## src/rtl/pc_seq_pkg.sv

```systemverilog
// Shared types for the fetch-stage PC sequencer: FSM states and the
// next-PC source select codes used by pc_next_sel.
package pc_seq_pkg;

  typedef enum logic [2:0] {
    ST_BOOT,
    ST_RUN,
    ST_PEND,
    ST_HALT_WAIT,
    ST_HALTED
  } state_t;

  typedef enum logic [1:0] {
    SEL_SEQ,
    SEL_REDIR,
    SEL_PEND,
    SEL_TRAP
  } next_sel_t;

endpackage

```

## src/rtl/pc_next_sel.sv

```systemverilog
// Next-PC source mux plus the PC incrementer. The incremented value is also
// exported so the top can present it as the link-register value.
module pc_next_sel
  import pc_seq_pkg::*;
#(
  parameter logic [31:0] INCR     = 32'd4,
  parameter logic [31:0] TRAP_VEC = 32'h0000_0100
) (
  input  logic [1:0]  sel,
  input  logic [31:0] pc,
  input  logic [31:0] redir_target,
  input  logic [31:0] pend_target,
  output logic [31:0] next_pc,
  output logic [31:0] pc_plus_incr
);

  assign pc_plus_incr = pc + INCR;

  // Pick the source for the next PC (or for a deferred redirect target)
  always_comb begin
    next_pc = pc_plus_incr;
    case (next_sel_t'(sel))
      SEL_SEQ:   next_pc = pc_plus_incr;
      SEL_REDIR: next_pc = redir_target;
      SEL_PEND:  next_pc = pend_target;
      SEL_TRAP:  next_pc = TRAP_VEC;
      default:   next_pc = pc_plus_incr;
    endcase
  end

endmodule

```

## src/rtl/pc_sequencer.sv

```systemverilog
// Program-counter sequencer for the fetch stage. Issues fetch addresses over a
// valid/ready handshake and redirects on branch/jump resolution or halt.
// Optional feature macro: MISALIGN_TRAP_EN -- when defined, a redirect target
// with nonzero low bits is replaced by TRAP_VEC and misalign_o pulses; when
// undefined, the low two target bits are cleared and misalign_o stays 0.
module pc_sequencer
  import pc_seq_pkg::*;
#(
  parameter logic [31:0] RESET_PC = 32'h0000_0000,
  parameter logic [31:0] INCR     = 32'd4,
  parameter logic [31:0] TRAP_VEC = 32'h0000_0100,
  parameter int          CNT_W    = 32
) (
  input  logic             clk,
  input  logic             rst,
  input  logic             stall_i,
  input  logic             redirect_valid_i,
  input  logic [31:0]      redirect_target_i,
  input  logic             halt_i,
  output logic             if_req_valid_o,
  input  logic             if_req_ready_i,
  output logic [31:0]      if_req_addr_o,
  output logic [31:0]      pc_plus_incr_o,
  output logic [CNT_W-1:0] fetch_cnt_o,
  output logic             halted_o,
  output logic             misalign_o
);

  state_t            state_q, state_d;
  logic [31:0]       pc_q;
  logic [31:0]       pend_target_q;
  logic              held_q, held_d;
  logic              pend_q, pend_d;
  logic [CNT_W-1:0]  fetch_cnt_q;
  logic              misalign_q, mis_d;
  logic              pc_load, pend_load, cnt_inc;
  next_sel_t         sel, redir_sel;
  logic              tgt_mis;
  logic [31:0]       redir_aligned;
  logic [31:0]       next_pc;
  logic              fire;

`ifdef MISALIGN_TRAP_EN
  assign tgt_mis       = (redirect_target_i[1:0] != 2'b00);
  assign redir_aligned = redirect_target_i;
`else
  assign tgt_mis       = 1'b0;
  assign redir_aligned = redirect_target_i & ~32'h0000_0003;
`endif

  assign redir_sel      = tgt_mis ? SEL_TRAP : SEL_REDIR;
  assign if_req_valid_o = held_q | ((state_q == ST_RUN) & ~stall_i);
  assign fire           = if_req_valid_o & if_req_ready_i;
  assign if_req_addr_o  = pc_q;
  assign fetch_cnt_o    = fetch_cnt_q;
  assign halted_o       = (state_q == ST_HALTED);
  assign misalign_o     = misalign_q;

  pc_next_sel #(
    .INCR     (INCR),
    .TRAP_VEC (TRAP_VEC)
  ) u_next_sel (
    .sel          (sel),
    .pc           (pc_q),
    .redir_target (redir_aligned),
    .pend_target  (pend_target_q),
    .next_pc      (next_pc),
    .pc_plus_incr (pc_plus_incr_o)
  );

  // Next-state, handshake hold and PC/pend-target load decisions
  always_comb begin
    state_d   = state_q;
    held_d    = held_q;
    pend_d    = pend_q;
    pc_load   = 1'b0;
    pend_load = 1'b0;
    cnt_inc   = 1'b0;
    mis_d     = 1'b0;
    sel       = SEL_SEQ;
    case (state_q)
      ST_BOOT: state_d = halt_i ? ST_HALTED : ST_RUN;
      ST_RUN, ST_PEND, ST_HALT_WAIT: begin
        if (fire) begin
          pc_load = 1'b1;
          cnt_inc = 1'b1;
          held_d  = 1'b0;
          pend_d  = 1'b0;
          if (redirect_valid_i) begin
            sel   = redir_sel;
            mis_d = tgt_mis;
          end else if (pend_q) begin
            sel = SEL_PEND;
          end
          state_d = (halt_i || state_q == ST_HALT_WAIT) ? ST_HALTED : ST_RUN;
        end else if (if_req_valid_o) begin
          held_d = 1'b1;
          if (redirect_valid_i) begin
            pend_load = 1'b1;
            pend_d    = 1'b1;
            sel       = redir_sel;
            mis_d     = tgt_mis;
          end
          if (halt_i || state_q == ST_HALT_WAIT) state_d = ST_HALT_WAIT;
          else if (pend_q || redirect_valid_i)   state_d = ST_PEND;
          else                                   state_d = ST_RUN;
        end else begin
          if (redirect_valid_i) begin
            pc_load = 1'b1;
            sel     = redir_sel;
            mis_d   = tgt_mis;
          end
          state_d = halt_i ? ST_HALTED : ST_RUN;
        end
      end
      default: state_d = state_q;
    endcase
  end

  // Register the FSM state, PC, deferred target, handshake hold and counter
  always_ff @(posedge clk or posedge rst) begin
    if (rst) begin
      state_q       <= ST_BOOT;
      pc_q          <= RESET_PC;
      pend_target_q <= RESET_PC;
      held_q        <= 1'b0;
      pend_q        <= 1'b0;
      fetch_cnt_q   <= '0;
      misalign_q    <= 1'b0;
    end else begin
      state_q    <= state_d;
      held_q     <= held_d;
      pend_q     <= pend_d;
      misalign_q <= mis_d;
      if (pc_load)   pc_q          <= next_pc;
      if (pend_load) pend_target_q <= next_pc;
      if (cnt_inc)   fetch_cnt_q   <= fetch_cnt_q + CNT_W'(1);
    end
  end

endmodule
```

## config.mk

```make
export PLATFORM = ihp-sg13g2
export DESIGN_NAME = pc_sequencer
export DESIGN_NICKNAME = d
export VERILOG_FILES = /design/src/rtl/pc_seq_pkg.sv /design/src/rtl/pc_next_sel.sv /design/src/rtl/pc_sequencer.sv
export SDC_FILE = /design/constraint.sdc
export NUM_CORES = 1
export LEC_CHECK = 0
export BUFFER_PORTS_ARGS = -buffer_cell sg13g2_buf_2
export CORE_MARGIN = 20
export CORE_UTILIZATION = 35
export CTS_CLUSTER_DIAMETER = 50
export DETAILED_ROUTE_END_ITERATION = 16
export GPL_TIMING_DRIVEN = 0
export PLACE_DENSITY = 0.56
export SETUP_SLACK_MARGIN = 0.2
export SLEW_MARGIN = 5
export SYNTH_ARGS = -nofsm -noshare
export SYNTH_HDL_FRONTEND = slang
export SYNTH_SLANG_ARGS = --single-unit
```

## constraint.sdc

```tcl
create_clock -name clk -period 2.7 [get_ports clk]
set_input_delay 0 -clock clk [delete_from_list [all_inputs] [get_ports clk]]
set_output_delay 0 -clock clk [all_outputs]
set_load 0.05 [all_outputs]
```

Yosys cells after proc, flatten, opt, wreduce, memory -nomap -nowiden
Cells that the tools add are included.
{ "totals": {"register_bits": 101, "input_bits": 38, "output_inout_bits": 99, "word_cells": 56} }
{ "op_classes": {"add_sub_neg": 2, "n_eq_ne": 7, "muxes": 27, "bitwise_logic": 4, "reduce_logical": 10} }
{ "ops": {"columns": ["cell", "n"], "rows": [
  ["$pmux W32 S4", 1],
  ["$add A32 B1 Y32 const B", 1],
  ["$add A32 B3 Y32 const B", 1],
  ["$mux W1", 15],
  ["$mux W2", 6],
  ["$mux W3", 4],
  ["$eq A3 B2 Y1 const B", 2],
  ["$pmux W3 S2", 1],
  ["$reduce_bool A2 Y1", 3],
  ["$eq A2 B2 Y1 const B", 2],
  ["$eq A3 B1 Y1 const B", 1],
  ["$eq A3 B3 Y1 const B", 1],
  ["$logic_not A3 Y1", 1],
  ["$reduce_and A3 Y1", 1],
  ["$reduce_or A3 Y1", 1],
  ["$and A1 B1 Y1", 2],
  ["$eq A2 B1 Y1 const B", 1],
  ["$logic_not A2 Y1", 1],
  ["$logic_or A1 B1 Y1", 2],
  ["$reduce_and A2 Y1", 1],
  ["$not A1 Y1", 1],
  ["$or A1 B1 Y1", 1]
]} }

Logic depth before layout (Yosys ltp)
Gate-level depths: netlist of the first run.
{ "logic_depth": {"word_depth": 8, "ltp_mapped": 10, "mapped_depth_nobuf": 6} }

Modules after synthesis
From an unflattened synthesis of the first run, not the netlist that was laid out.
{ "unflattened": {"cells_unflattened": 504, "hier_area_um2": 9601.0} }
{ "by_module_without_submodules": {"columns": ["module", "n_inst", "cells_each", "area_per_inst_um2", "seq_area_each_um2"], "rows": [
  ["pc_sequencer", 1, 298, 7587.8, 4947.9],
  ["pc_next_sel", 1, 206, 2013.3, 0.0]
]} }

Worst setup path before layout of the first run
Ideal clock, no wire load.
{ "synth_path": {"path_kind": "register to register", "from": "reg pc_q[2], in the netlist if_req_addr_o[2]", "to": "reg pc_q[22], in the netlist if_req_addr_o[22]", "setup_ns": 0.127, "arrival_ns": 1.763, "t_required_ns": 2.573, "setup_slack_ns": 0.810, "path_stages_with_launch": 10, "n_path_buf": 3, "synth_period_minus_slack_ns": 1.890, "path_cell_list": "dfrbpq_1 buf_8 nand4_1 buf_4 nor4_1 buf_2 nand4_1 xnor2_1 a221oi_1 a21oi_1"} }
{ "synth_between": {"elab_chain_cells": 2} }
{ "synth_lines": {"columns": ["item", "line_no", "source"], "rows": [
  ["start, declared", "pc_sequencer.sv:30", "logic [31:0] pc_q;"],
  ["start signal, assigned", "pc_sequencer.sv:135", "if (pc_load) pc_q <= next_pc;"],
  ["$add A32 B3 Y32", "pc_next_sel.sv:17", "assign pc_plus_incr = pc + INCR;"],
  ["named net pc_plus_incr_o[22]", "pc_sequencer.sv:23", "output logic [31:0] pc_plus_incr_o,"],
  ["$pmux W32 S4", "pc_next_sel.sv:22", "case (next_sel_t'(sel))"]
]} }
The timed path passes the listed nets, and every way through them passes these cells.
A chain may end at the register's enable or synchronous reset.

Worst setup path after layout of the first run
{ "layout_path": {"from": "reg state_q[1]", "to": "reg pc_q[23], in the netlist if_req_addr_o[23]"} }
{ "layout_between": {"elab_chain_cells": 8, "word_cells_on_any_way": 17, "cone_classes": "6 x eq/ne; 6 x mux; 3 x bitwise; 2 x reduce/logical"} }
{ "layout_lines": {"columns": ["item", "line_no", "source"], "rows": [
  ["start, declared", "pc_sequencer.sv:29", "state_t state_q, state_d;"],
  ["start signal, assigned", "pc_sequencer.sv:131", "state_q <= state_d;"],
  ["$eq A3 B1 Y1", "pc_sequencer.sv:52, pc_sequencer.sv:81", null],
  ["$and A1 B1 Y1", "pc_sequencer.sv:52", "assign if_req_valid_o = held_q | ((state_q == ST_RUN) & ~stall_i);"],
  ["$or A1 B1 Y1", "pc_sequencer.sv:52", null],
  ["$and A1 B1 Y1", "pc_sequencer.sv:53", "assign fire = if_req_valid_o & if_req_ready_i;"],
  ["$mux W2", "pc_sequencer.sv:84", "if (fire) begin"],
  ["$mux W2", "pc_sequencer.sv:81", "case (state_q)"],
  ["$eq A2 B2 Y1 (tied with other cells)", "pc_next_sel.sv:22", null],
  ["$pmux W32 S4", "pc_next_sel.sv:22", null]
]} }
Parallel ways exist; a longest one is shown, timed or not.

==> impl_metrics.py, run 1 <==
metrics = {
    "power": {
        "switchingPower_uw": 894.9,
        "swShare_pct": 22.00,
        "p_clk_share_pct": 33.6,
        "pwr-share-seq_pct": 52.8,
        "p_int_uw": 3173,
        "power.density_nw_per_um2": 322.0,
        "peakVddDrop_v": 0.004718,
        "total_power_uw": 4069,
        "power_leakage_uw": 0.9753,
        "combPwrFrac_pct": 13.6,
    },
    "route": {
        "drtAntennaViolNets": 0,
        "wl_um": 25510,
        "wire_per_inst_um": 30.66,
        "dr_wl_metal4_um": 769,
        "wl_metal3_um": 11140,
        "drt-metal2-wl_um": 13560,
        "drtPass1Iterations": 4,
        "drt_iter0_drc": 318,
        "drc": 0,
        "route.vias.total": 5150,
        "routed_via_density": 6.190,
    },
    "worst_setup_path": {
        "end_kind": "flip-flop",
        "cp-start-kind": "flip-flop",
        "critical_path.top_delay_family": "buffers and inverters",
        "crit_buf_inv": 8,
        "crit_type": "reg -> reg",
        "cp.arrival_ps": 2200,
        "cp_slowest_stage_delay_ps": 250,
        "rr_startpoint": "state_q[1]$_DFFE_PP0P_",
        "crit_chain": "buf_4 -> or2_1 -> a221oi_1 -> buf_2 -> buf_8 -> buf_1 -> nor2_2 -> buf_2 -> buf_1 -> buf_1 -> buf_1 -> o21ai_1",
        "worstPathRequired_ps": 2870,
        "rrSetupSlack_ps": 670,
        "startpoint": "state_q[1]$_DFFE_PP0P_",
        "cp_max_fo": 8,
        "cp_common_cell": "buf_1",
        "slowest_stage": "buf_1",
    },
    "clocking": {
        "htree_levels": 4,
        "cts_made_buffers": 17,
        "cts_max_path_buffers": 2,
        "cts-root-buf": "buf_8",
        "clk-insertion-delay-late_ps": 310,
        "cts.sinks": 101,
        "path_clk_slew_ps": 30,
        "cts_resized": 0,
        "cts_tree": "done",
    },
    "timing": {
        "max_freq_ghz": 0.4937,
        "rsz0062_at_grt": "false",
        "slew_violations": 0,
        "setup_tns_ps": 0,
        "period_share_pct": 75.02,
        "slew-limit-headroom_pct": 87.42,
        "tightest_slew_ps": 315.3,
        "hold_ws_ps": 70.94,
        "finalClockSkew_ps": 16.99,
        "period_needed_ps": 2026,
        "hold_viol": 0,
        "fin_ws_ps": 674.4,
        "setup_viol": 0,
        "drv_fanout": 1,
    },
    "grt": {
        "antenna_found_initial": 0,
        "grtUsageTotal_pct": 7.937,
        "grt_pass1_vias": 5253,
        "grt_max_degree": 17,
        "grt_overflow": 0,
        "grt_first_pass_wirelength_um": 37760,
    },
    "logic_synthesis": {
        "synth.net_count": 633,
        "synth.most_common_cell": "dfrbpq_1",
        "synth_largest_area_cell": "dfrbpq_1",
        "ys.flop_type": "dfrbpq_1",
        "synth.yosys.warnings": 1,
        "synth_top_area_share_pct": 50.61,
        "synthCells": 595,
        "synth_top_cells_by_count": "dfrbpq_1, nand2_1, inv_1",
        "avgSynthCellArea_sq_um": 16.43,
        "ys_ff_latch": 101,
        "syn_area_sq_um": 9778,
        "synth.distinct_cells": 34,
        "synth_area_leaders": "dfrbpq_1, xnor2_1, o21ai_1",
        "ys_seq_area_share_pct": 50.61,
    },
    "cells_and_area": {
        "final_net_count": 861,
        "fillCellCount": 1630,
        "drive_gt1_share_pct": 20.91,
        "area.growth.synth_to_final_pct": 29.21,
        "diodes": 0,
    },
    "die": {
        "start_util_pct": 36.12,
        "nWellTaps": 0,
        "ios": 137,
        "dieWidth_um": 207.1,
        "die_h_um": 207.1,
        "core_area_sq_um": 27070,
        "core.rowCount": 43,
        "die_area_sq_um": 42910,
    },
    "status": {
        "status": "complete, but fails checks",
        "violations": "fanout limit",
    },
    "hold_path": {
        "min_path_type": "in -> reg",
        "min_from": "stall_i",
    },
    "run": {
        "max-cap-violations": 0,
    },
    "placement": {
        "routabilityCongestion": 0.5193,
        "dpl.hpwl_um": 20380,
        "pre_cts_ws_ps": 692.8,
        "portBuffers": 132,
    },
}
-- per-stage QoR --
| step | util, % | cell area (sq um) | cells |
|---|---|---|---|
| floorplan | - | 9778 | 595 |
| global placement | 40.54 | 10980 | 727 |
| detailed placement | 41.75 | 11300 | 772 |
| CTS | 46.67 | 12630 | 832 |
| global route | 46.67 | 12630 | 832 |
| finish | 46.67 | 12630 | 832 |
-- metal layers --
| metal | GRT usage (%) | part of all wire, % |
|---|---|---|
| Metal2 | 19.74 | 53 |
| Metal3 | 12.49 | 44 |
| Metal5 | 0 | 0.11 |
| Metal4 | 0.3558 | 3.0 |
-- tightest hold or removal path: cells and delay by family --
kind	cells	cell delay, ps
buffers and inverters	2	110
AO/OA/AOI/OAI	2	140
AND/OR/NAND/NOR	1	90
-- what timing repair did --
item / CTS / global route
endpoints found under the hold margin: 51 / 0
setup buffers: 0 / 0
hold buffers: 32 / 0
-- logic make-up (layout without fill, tap and decap cells) --
logic type,after synthesis,in the layout,synth area share (%)
simple gates,216,216,20.02
compound gates,119,119,12.85
flops,101,101,50.61
buf+inv,95,332,7.015
xor+xnor,61,61,9.056
mux,2,2,0.3711
other cells,1,1,0.07423
-- power by group through the flow --
stage                     Sequential [uW]  Combinational (uW)  Clock (uW)
after floorplan                      2250                 271           0
after global placement               2180                 513           0
after detailed placement             2170                 524           0
after CTS                            2150                 556        1390
after global routing                 2160                 587        1450
final                                2150                 552        1370
-- cell usage in the layout, fill, tap and decap left out, types with 2 or more instances in the layout --
| master | instances |
|---|---|
| dlygate4sd3_1 | 32 |
| nor2_1 | 31 |
| buf_16 | 16 |
| and3_1 | 3 |
| o21ai_1 | 46 |
| nand4_1 | 14 |
| a21o_1 | 5 |
| and4_1 | 4 |
| buf_8 | 3 |
| nand3b_1 | 2 |
| nor4_2 | 2 |
| or2_1 | 10 |
| nor3_1 | 15 |
| buf_4 | 3 |
| inv_1 | 58 |
| nand2b_1 | 8 |
| a21oi_1 | 28 |
| a22oi_1 | 16 |
| xor2_1 | 16 |
| dfrbpq_1 | 101 |
| xnor2_1 | 45 |
| nand3_1 | 35 |
| buf_1 | 73 |
| and2_1 | 19 |
| or4_1 | 4 |
| nor4_1 | 8 |
| nand2_1 | 51 |
| mux2_1 | 2 |
| buf_2 | 147 |
| nor2b_1 | 5 |
| a221oi_1 | 23 |
| or3_1 | 3 |
-- area by class of cell --
type / instances / area, sq um / area share (%)
sequential: 101 / 4948 / 39.16
multi-input combinational: 398 / 4137 / 32.74
timing repair buffer: 209 / 2047 / 16.20
clock buffer: 17 / 749.3 / 5.931
buffer: 48 / 430.0 / 3.404
inverter: 47 / 255.8 / 2.025
clock inverter: 11 / 59.88 / 0.4739
tie: 1 / 7.258 / 0.05745
-- sequential cells by signal, indices dropped and copies added (netlist names) --
register       cells
pend_q             1
pend_target_q     32
state_q            3
if_req_addr_o     32
held_q             1
fetch_cnt_o       32
-- path summary, 6_finish.rpt --
| path | end | cells after the start |
|---|---|---|
| hold reg to reg | pend_target_q[0]$_DFFE_PP0P_ | 1 |
| hold / removal | held_q$_DFFE_PP0P_ | 5 |
| min in group asynchronous | pend_target_q[28]$_DFFE_PP0P_ | 3 |
| setup reg to reg | if_req_addr_o[23]$_DFFE_PP0P_ | 12 |
| setup / recovery | if_req_addr_o[23]$_DFFE_PP0P_ | 12 |
| max in group asynchronous | fetch_cnt_o[10]$_DFFE_PP0P_ | 6 |
Note: power is estimated with default switching activity, not from simulation.
==> run 2: changes to the inputs <==
--- a/config.mk
+++ b/config.mk
@@ -5,6 +5,7 @@
 export SDC_FILE = /design/constraint.sdc
 export NUM_CORES = 1
 export LEC_CHECK = 0
+export ABC_AREA = 1
 export BUFFER_PORTS_ARGS = -buffer_cell sg13g2_buf_2
 export CORE_MARGIN = 20
 export CORE_UTILIZATION = 35
==> constraint.sdc (replaced) <==
create_clock -name clk -period 1.9 [get_ports clk]
set_input_delay 0 -clock clk [delete_from_list [all_inputs] [get_ports clk]]
set_output_delay 0 -clock clk [all_outputs]
set_load 0.05 [all_outputs]
==> run 2 against run 1 <==
Against the previous run: the flow finishes with violations (fanout limit, setup timing); count of clock-buffer cells in the layout rose by 4; first-iteration DRC count fell by 34%; non-clock buffer count rose by 67; routed wire length fell by 1.4%; register-to-register slack got worse by 1100 ps; combinational power fell by 81%; largest power group unchanged; synthesized area fell by 3.1%; sequential power rose by 28%; hold slack got worse by 54 ps; cell area rose by 9.3%; critical endpoint is now if_req_addr_o[25]$_DFFE_PP0P_; largest cell class unchanged.
==> impl_metrics.py, run 2 <==
metrics = {
    "clocking": {
        "cts-root-buf": "buf_8",
        "clk-insertion-delay-late_ps": 300,
        "cts_max_path_buffers": 2,
        "cts_tree": "done",
        "path_clk_slew_ps": 30,
        "htree_levels": 4,
        "cts.sinks": 101,
        "cts_made_buffers": 17,
    },
    "timing": {
        "slew_violations": 0,
        "setup_viol": 44,
        "drv_fanout": 1,
        "hold_viol": 0,
        "rsz0062_at_grt": "true",
        "slew-limit-headroom_pct": 89.51,
        "period_needed_ps": 2375,
        "fin_ws_ps": -475.4,
        "tightest_slew_ps": 263.0,
        "setup_tns_ps": -11490,
        "max_freq_ghz": 0.4210,
        "finalClockSkew_ps": 3.826,
        "period_share_pct": 125.0,
    },
    "logic_synthesis": {
        "synth_top_area_share_pct": 52.22,
        "synth_top_cells_by_count": "nand2_1, dfrbpq_1, inv_1",
        "synth-xor-area-share_pct": 7.047,
        "avgSynthCellArea_sq_um": 16.00,
        "syn_area_sq_um": 9475,
        "synth_compound_area_share_pct": 5.378,
        "synth_largest_area_cell": "dfrbpq_1",
        "ys_ff_latch": 101,
        "ys_seq_area_share_pct": 52.22,
        "synth.yosys.warnings": 1,
        "synth.net_count": 630,
        "ys.flop_type": "dfrbpq_1",
        "synth_mux_area_share_pct": 5.190,
        "yosys.area_share.simple_pct": 24.00,
        "synth_area_leaders": "dfrbpq_1, nand2_1, xnor2_1",
        "synth_comb_area_leader": "simple AND/OR/NAND/NOR gates",
        "synth.distinct_cells": 30,
        "synth.most_common_cell": "nand2_1",
        "synthCells": 592,
    },
    "power": {
        "peakVddDrop_v": 0.006101,
        "power_leakage_uw": 0.8690,
        "power.density_nw_per_um2": 350.2,
    },
    "route": {
        "dr_wl_metal4_um": 491,
        "drt-metal2-wl_um": 13760,
        "wire_per_inst_um": 27.28,
        "drtPass1Iterations": 4,
        "drc": 0,
        "drtAntennaViolNets": 0,
        "wl_um": 25150,
        "routed_via_density": 5.399,
        "wl_metal3_um": 10900,
        "route.vias.total": 4978,
        "drt_iter0_drc": 209,
    },
    "placement": {
        "pre_cts_ws_ps": -902.6,
        "routabilityCongestion": 0.5652,
        "place_inst": 762,
        "dpl.hpwl_um": 18710,
        "portBuffers": 133,
    },
    "worst_setup_path": {
        "worst_r2r_endpoint": "if_req_addr_o[25]$_DFFE_PP0P_",
        "crit_type": "reg -> reg",
        "end_kind": "flip-flop",
        "crit_end": "if_req_addr_o[25]$_DFFE_PP0P_",
        "startpoint": "if_req_addr_o[2]$_DFFE_PP0P_",
        "cp-start-kind": "flip-flop",
        "worstPathRequired_ps": 2070,
        "cp_max_fo": 3,
        "rr_startpoint": "if_req_addr_o[2]$_DFFE_PP0P_",
        "cp.arrival_ps": 2550,
        "rrSetupSlack_ps": -480,
        "rr_worst_depth": 22,
    },
    "die": {
        "core.rowCount": 42,
        "start_util_pct": 36.35,
        "ios": 137,
        "die_h_um": 204.5,
        "die_area_sq_um": 41830,
        "dieWidth_um": 204.5,
        "core_area_sq_um": 26060,
        "nWellTaps": 0,
    },
    "cells_and_area": {
        "layout_commonest_cell": "buf_2",
        "stdcell_count": 922,
        "final_cell_mix": "buf_2, nand2_1, buf_1",
        "ff_latch_area_sq_um": 4971,
        "area.growth.synth_to_final_pct": 45.73,
        "diodes": 0,
        "fillCellCount": 1468,
        "final_net_count": 947,
        "multi_input_area_sq_um": 4097,
        "drive_gt1_share_pct": 31.45,
    },
    "grt": {
        "grt_max_degree": 17,
        "grtUsageTotal_pct": 7.977,
        "grt_pass1_vias": 5136,
        "antenna_found_initial": 0,
        "grt_first_pass_wirelength_um": 37250,
        "grt_overflow": 0,
    },
    "hold_path": {
        "min_path_type": "in -> reg",
        "min_from": "redirect_target_i[11]",
        "worstHoldPathCells": 5,
    },
    "status": {
        "status": "complete, but fails checks",
        "violations": "fanout limit, setup timing",
    },
    "run": {
        "max-cap-violations": 0,
    },
}
-- run 2: layout make-up --
cell class	count	share of cell area [%]
Clock buffer	21	5.637
Clock inverter	11	0.4336
Buffer	26	2.523
Timing Repair Buffer	298	22.98
Sequential cell	101	36.01
Inverter	62	2.694
Multi-Input combinational cell	402	29.67
Tie cell	1	0.05256
-- run 2: worst min path at each step --
stage                                          endpoint  slack, ps
after floorplan                  state_q[2]$_DFFE_PP0P_        140
after global placement           state_q[2]$_DFFE_PP0P_        230
after detailed placement         state_q[2]$_DFFE_PP0P_        230
after CTS                 if_req_addr_o[11]$_DFFE_PP0P_          5
after global routing      pend_target_q[27]$_DFFE_PP0P_         50
final                     if_req_addr_o[11]$_DFFE_PP0P_         20
-- run 2: metrics by stage --
step / area (sq um) / util [%] / hold slack (ps) / total power, uW
2_1_floorplan: 9573 / - / 139.7 / 2805
3_3_place_gp: 10780 / 41.36 / 226.2 / 2843
3_5_place_dp: 11050 / 42.39 / 229.4 / 2849
4_1_cts: 13370 / 51.29 / 5.437 / 4867
5_1_grt: 13810 / 52.98 / 45.90 / 4950
6_report: 13810 / 52.98 / 16.65 / 4835
-- run 2: power breakdown --
group / internal [uW] / total [uW] / switching [uW]
clock: 1300 / 1970 / 671
combinational: 57.4 / 107 / 49.4
sequential: 2750 / 2750 / 0
-- run 2: per-layer routing --
layer   share of wire (%)  global-route usage, %
Metal5                  0                      0
Metal2                 55                  20.19
Metal3                 43                  12.51
Metal4                2.0                0.07395
-- run 2: repair_timing --
item                                    CTS  global route
gates cloned                              0             0
pin swaps                                32            46
hold endpoints to repair                 50             0
endpoints found under the setup margin   87            92
resized for setup                        94            43
setup buffers                            71            27
hold buffers                             30             0
-- run 2: cells by family after synthesis --
group                     Yosys count
buffers and inverters              88
xor gates and xnor gates           46
muxes                              27
other                               1
DFF                               101
AOI/OAI and AO/OA                  54
and+or+nand+nor                   275
-- run 2: critical path: stages, from the launching register on --
cell and delay, ps:
dfrbpq_2 190, nand2_2 60, nor3_2 130, nand4_1 120, buf_4 110, nor3_2 90, nand4_1 100, buf_2 110
nor3_2 110, buf_1 100, nand4_1 80, buf_2 110, nor3_2 80, nand3_1 150, buf_1 110, buf_2 80
nor2_2 50, xnor2_1 140, buf_1 110, nand2_1 50, nand3_1 60, nand2_1 60, o21ai_1 40
==> run 3: changes to the inputs <==
--- a/config.mk
+++ b/config.mk
@@ -7,12 +7,14 @@
 export LEC_CHECK = 0
 export ABC_AREA = 1
 export BUFFER_PORTS_ARGS = -buffer_cell sg13g2_buf_2
+export CELL_PAD_IN_SITES_DETAIL_PLACEMENT = 0
+export CELL_PAD_IN_SITES_GLOBAL_PLACEMENT = 1
 export CORE_MARGIN = 20
 export CORE_UTILIZATION = 35
 export CTS_CLUSTER_DIAMETER = 50
 export DETAILED_ROUTE_END_ITERATION = 16
 export GPL_TIMING_DRIVEN = 0
-export PLACE_DENSITY = 0.56
+export PLACE_DENSITY = 0.69
 export SETUP_SLACK_MARGIN = 0.2
 export SLEW_MARGIN = 5
 export SYNTH_ARGS = -nofsm -noshare
==> constraint.sdc (replaced) <==
create_clock -name clk -period 1.9 [get_ports clk]
set_input_delay 0 -clock clk [delete_from_list [all_inputs] [get_ports clk]]
set_output_delay 0 -clock clk [all_outputs]
set_load 0.01 [all_outputs]
==> run 3 against run 2 <==
Against the previous run: the flow still finishes with violations (fanout limit, setup timing); sequential cell count unchanged; via count down 2.6%; clock power about the same; maximum frequency rose by 2.2%; cell area fell by 4.3%; worst setup slack better by 51 ps; die area stayed put; cell count decreased by 2.5%; largest power group unchanged.
==> impl_metrics.py, run 3 (synthesized netlist as in run 2, its figures left out) <==
metrics = {
    "status": {
        "status": "complete, but fails checks",
        "violations": "fanout limit, setup timing",
    },
    "clocking": {
        "cts_made_buffers": 17,
        "clk-insertion-delay-late_ps": 300,
        "cts_max_path_buffers": 2,
        "path_clk_slew_ps": 30,
        "cts.sinks": 101,
        "cts_tree": "done",
        "htree_levels": 4,
        "cts-root-buf": "buf_8",
    },
    "worst_setup_path": {
        "end_kind": "output port",
        "rrSetupSlack_ps": -400,
        "rr_worst_depth": 20,
        "startpoint": "if_req_addr_o[3]$_DFFE_PP0P_",
        "crit_type": "reg -> out",
        "cp_max_fo": 3,
        "cp-start-kind": "flip-flop",
        "worstPathRequired_ps": 1900,
        "cp.arrival_ps": 2320,
        "rr_startpoint": "if_req_addr_o[3]$_DFFE_PP0P_",
        "worst_r2r_endpoint": "if_req_addr_o[28]$_DFFE_PP0P_",
        "crit_end": "pc_plus_incr_o[28]",
    },
    "route": {
        "wl_um": 24700,
        "wire_per_inst_um": 27.48,
        "drc": 0,
        "route.vias.total": 4849,
        "wl_metal3_um": 10890,
        "drt-metal2-wl_um": 13390,
        "dr_wl_metal4_um": 370,
        "routed_via_density": 5.394,
        "drtAntennaViolNets": 0,
        "drt_iter0_drc": 202,
        "drtPass1Iterations": 4,
        "top_layer": "Metal5",
    },
    "power": {
        "peakVddDrop_v": 0.005293,
        "power.density_nw_per_um2": 364.8,
        "total_power_uw": 4819,
        "power_leakage_uw": 0.8892,
    },
    "timing": {
        "rsz0062_at_grt": "true",
        "setup_viol": 36,
        "slew_violations": 0,
        "hold_ws_ps": 13.95,
        "slew-limit-headroom_pct": 89.20,
        "max_freq_ghz": 0.4302,
        "setup_tns_ps": -10640,
        "drv_fanout": 1,
        "fin_ws_ps": -424.5,
        "tightest_slew_ps": 270.8,
        "period_needed_ps": 2324,
        "finalClockSkew_ps": 4.269,
        "hold_viol": 0,
        "period_share_pct": 122.3,
    },
    "die": {
        "die_area_sq_um": 41830,
        "dieWidth_um": 204.5,
        "ios": 137,
        "core_area_sq_um": 26060,
        "nWellTaps": 0,
        "start_util_pct": 36.35,
        "die_h_um": 204.5,
        "core.rowCount": 42,
    },
    "grt": {
        "grt_overflow": 0,
        "antenna_found_initial": 0,
        "grtUsageTotal_pct": 7.819,
        "grt_first_pass_wirelength_um": 36400,
        "grt_max_degree": 17,
        "grt_pass1_vias": 5040,
    },
    "placement": {
        "pre_cts_ws_ps": -838.2,
        "dpl.hpwl_um": 18830,
        "portBuffers": 133,
        "routabilityCongestion": 0.5416,
        "place_inst": 761,
    },
    "cells_and_area": {
        "diodes": 0,
        "final_cell_mix": "buf_2, nand2_1, buf_1",
        "area.growth.synth_to_final_pct": 39.39,
        "stdcell_count": 899,
        "layout_commonest_cell": "buf_2",
        "final_net_count": 924,
        "drive_gt1_share_pct": 30.59,
    },
    "hold_path": {
        "min_path_type": "in -> reg",
    },
    "run": {
        "max-cap-violations": 0,
    },
}
## run 3: changes by cell type in the layout (fill, tap and decap cells not counted), sizes merged
cell | previous run | this run
buf | 315 | 298
dlygate4sd3 | 30 | 24
## run 3: worst max-delay path, stage by stage, from the launching register on
cell,delay (ps)
dfrbpq_2,190
nand2_2,60
nor3_2,110
nand4_1,130
buf_4,110
nor3_2,80
nand4_1,100
buf_2,110
nor3_2,100
nand4_1,190
nor3_2,130
nand4_1,160
buf_2,120
nor2_2,110
nand2_2,70
xnor2_1,130
buf_2,130
## run 3: final cells by class
class | count | area, sq um
Buffer | 26 | 292.1
Clock buffer | 21 | 778.4
Clock inverter | 11 | 59.88
Fill cell | 1523 | 12860
Inverter | 62 | 370.1
Multi-Input combinational cell | 402 | 4070
Sequential cell | 101 | 4971
Tie cell | 1 | 7.258
Timing Repair Buffer | 275 | 2658
## run 3: repair_timing
action | CTS | global route
setup buffers | 62 | 20
gates cloned | 0 | 0
pin swaps | 33 | 33
hold buffers | 24 | 0
endpoints found under the hold margin | 33 | 0
endpoints found under the setup margin | 92 | 87
gates resized for setup | 78 | 32
## run 3: worst min-delay path by stage
stage / startpoint / slack, ps / endpoint / cells past startpoint
floorplan: halt_i / 140 / state_q[2]$_DFFE_PP0P_ / 2
global placement: halt_i / 230 / state_q[2]$_DFFE_PP0P_ / 3
detailed placement: halt_i / 230 / state_q[2]$_DFFE_PP0P_ / 3
CTS: redirect_target_i[30] / 0.5 / pend_target_q[30]$_DFFE_PP0P_ / 5
global route: redirect_target_i[22] / 8 / if_req_addr_o[22]$_DFFE_PP0P_ / 5
finish: redirect_target_i[9] / 10 / if_req_addr_o[9]$_DFFE_PP0P_ / 5
## run 3: metal layers
layer	vias up	GRT usage, %
Metal5	-	0
Metal1	2579	-
Metal2	2204	19.63
Metal3	62	12.44
Metal4	4	0
## run 3: where the power goes
group          switching, uW  total [uW]  internal, uW
clock                    664        1970          1300
combinational           47.0        97.6          50.5
sequential                 0        2750          2750
total                    711        4820          4110
## run 3: stage by stage
step / utilization [%] / cell area (sq um)
global route: 50.68 / 13210
CTS: 49.74 / 12960
finish: 50.68 / 13210
floorplan: - / 9502
detailed placement: 42.09 / 10970
global placement: 41.09 / 10710
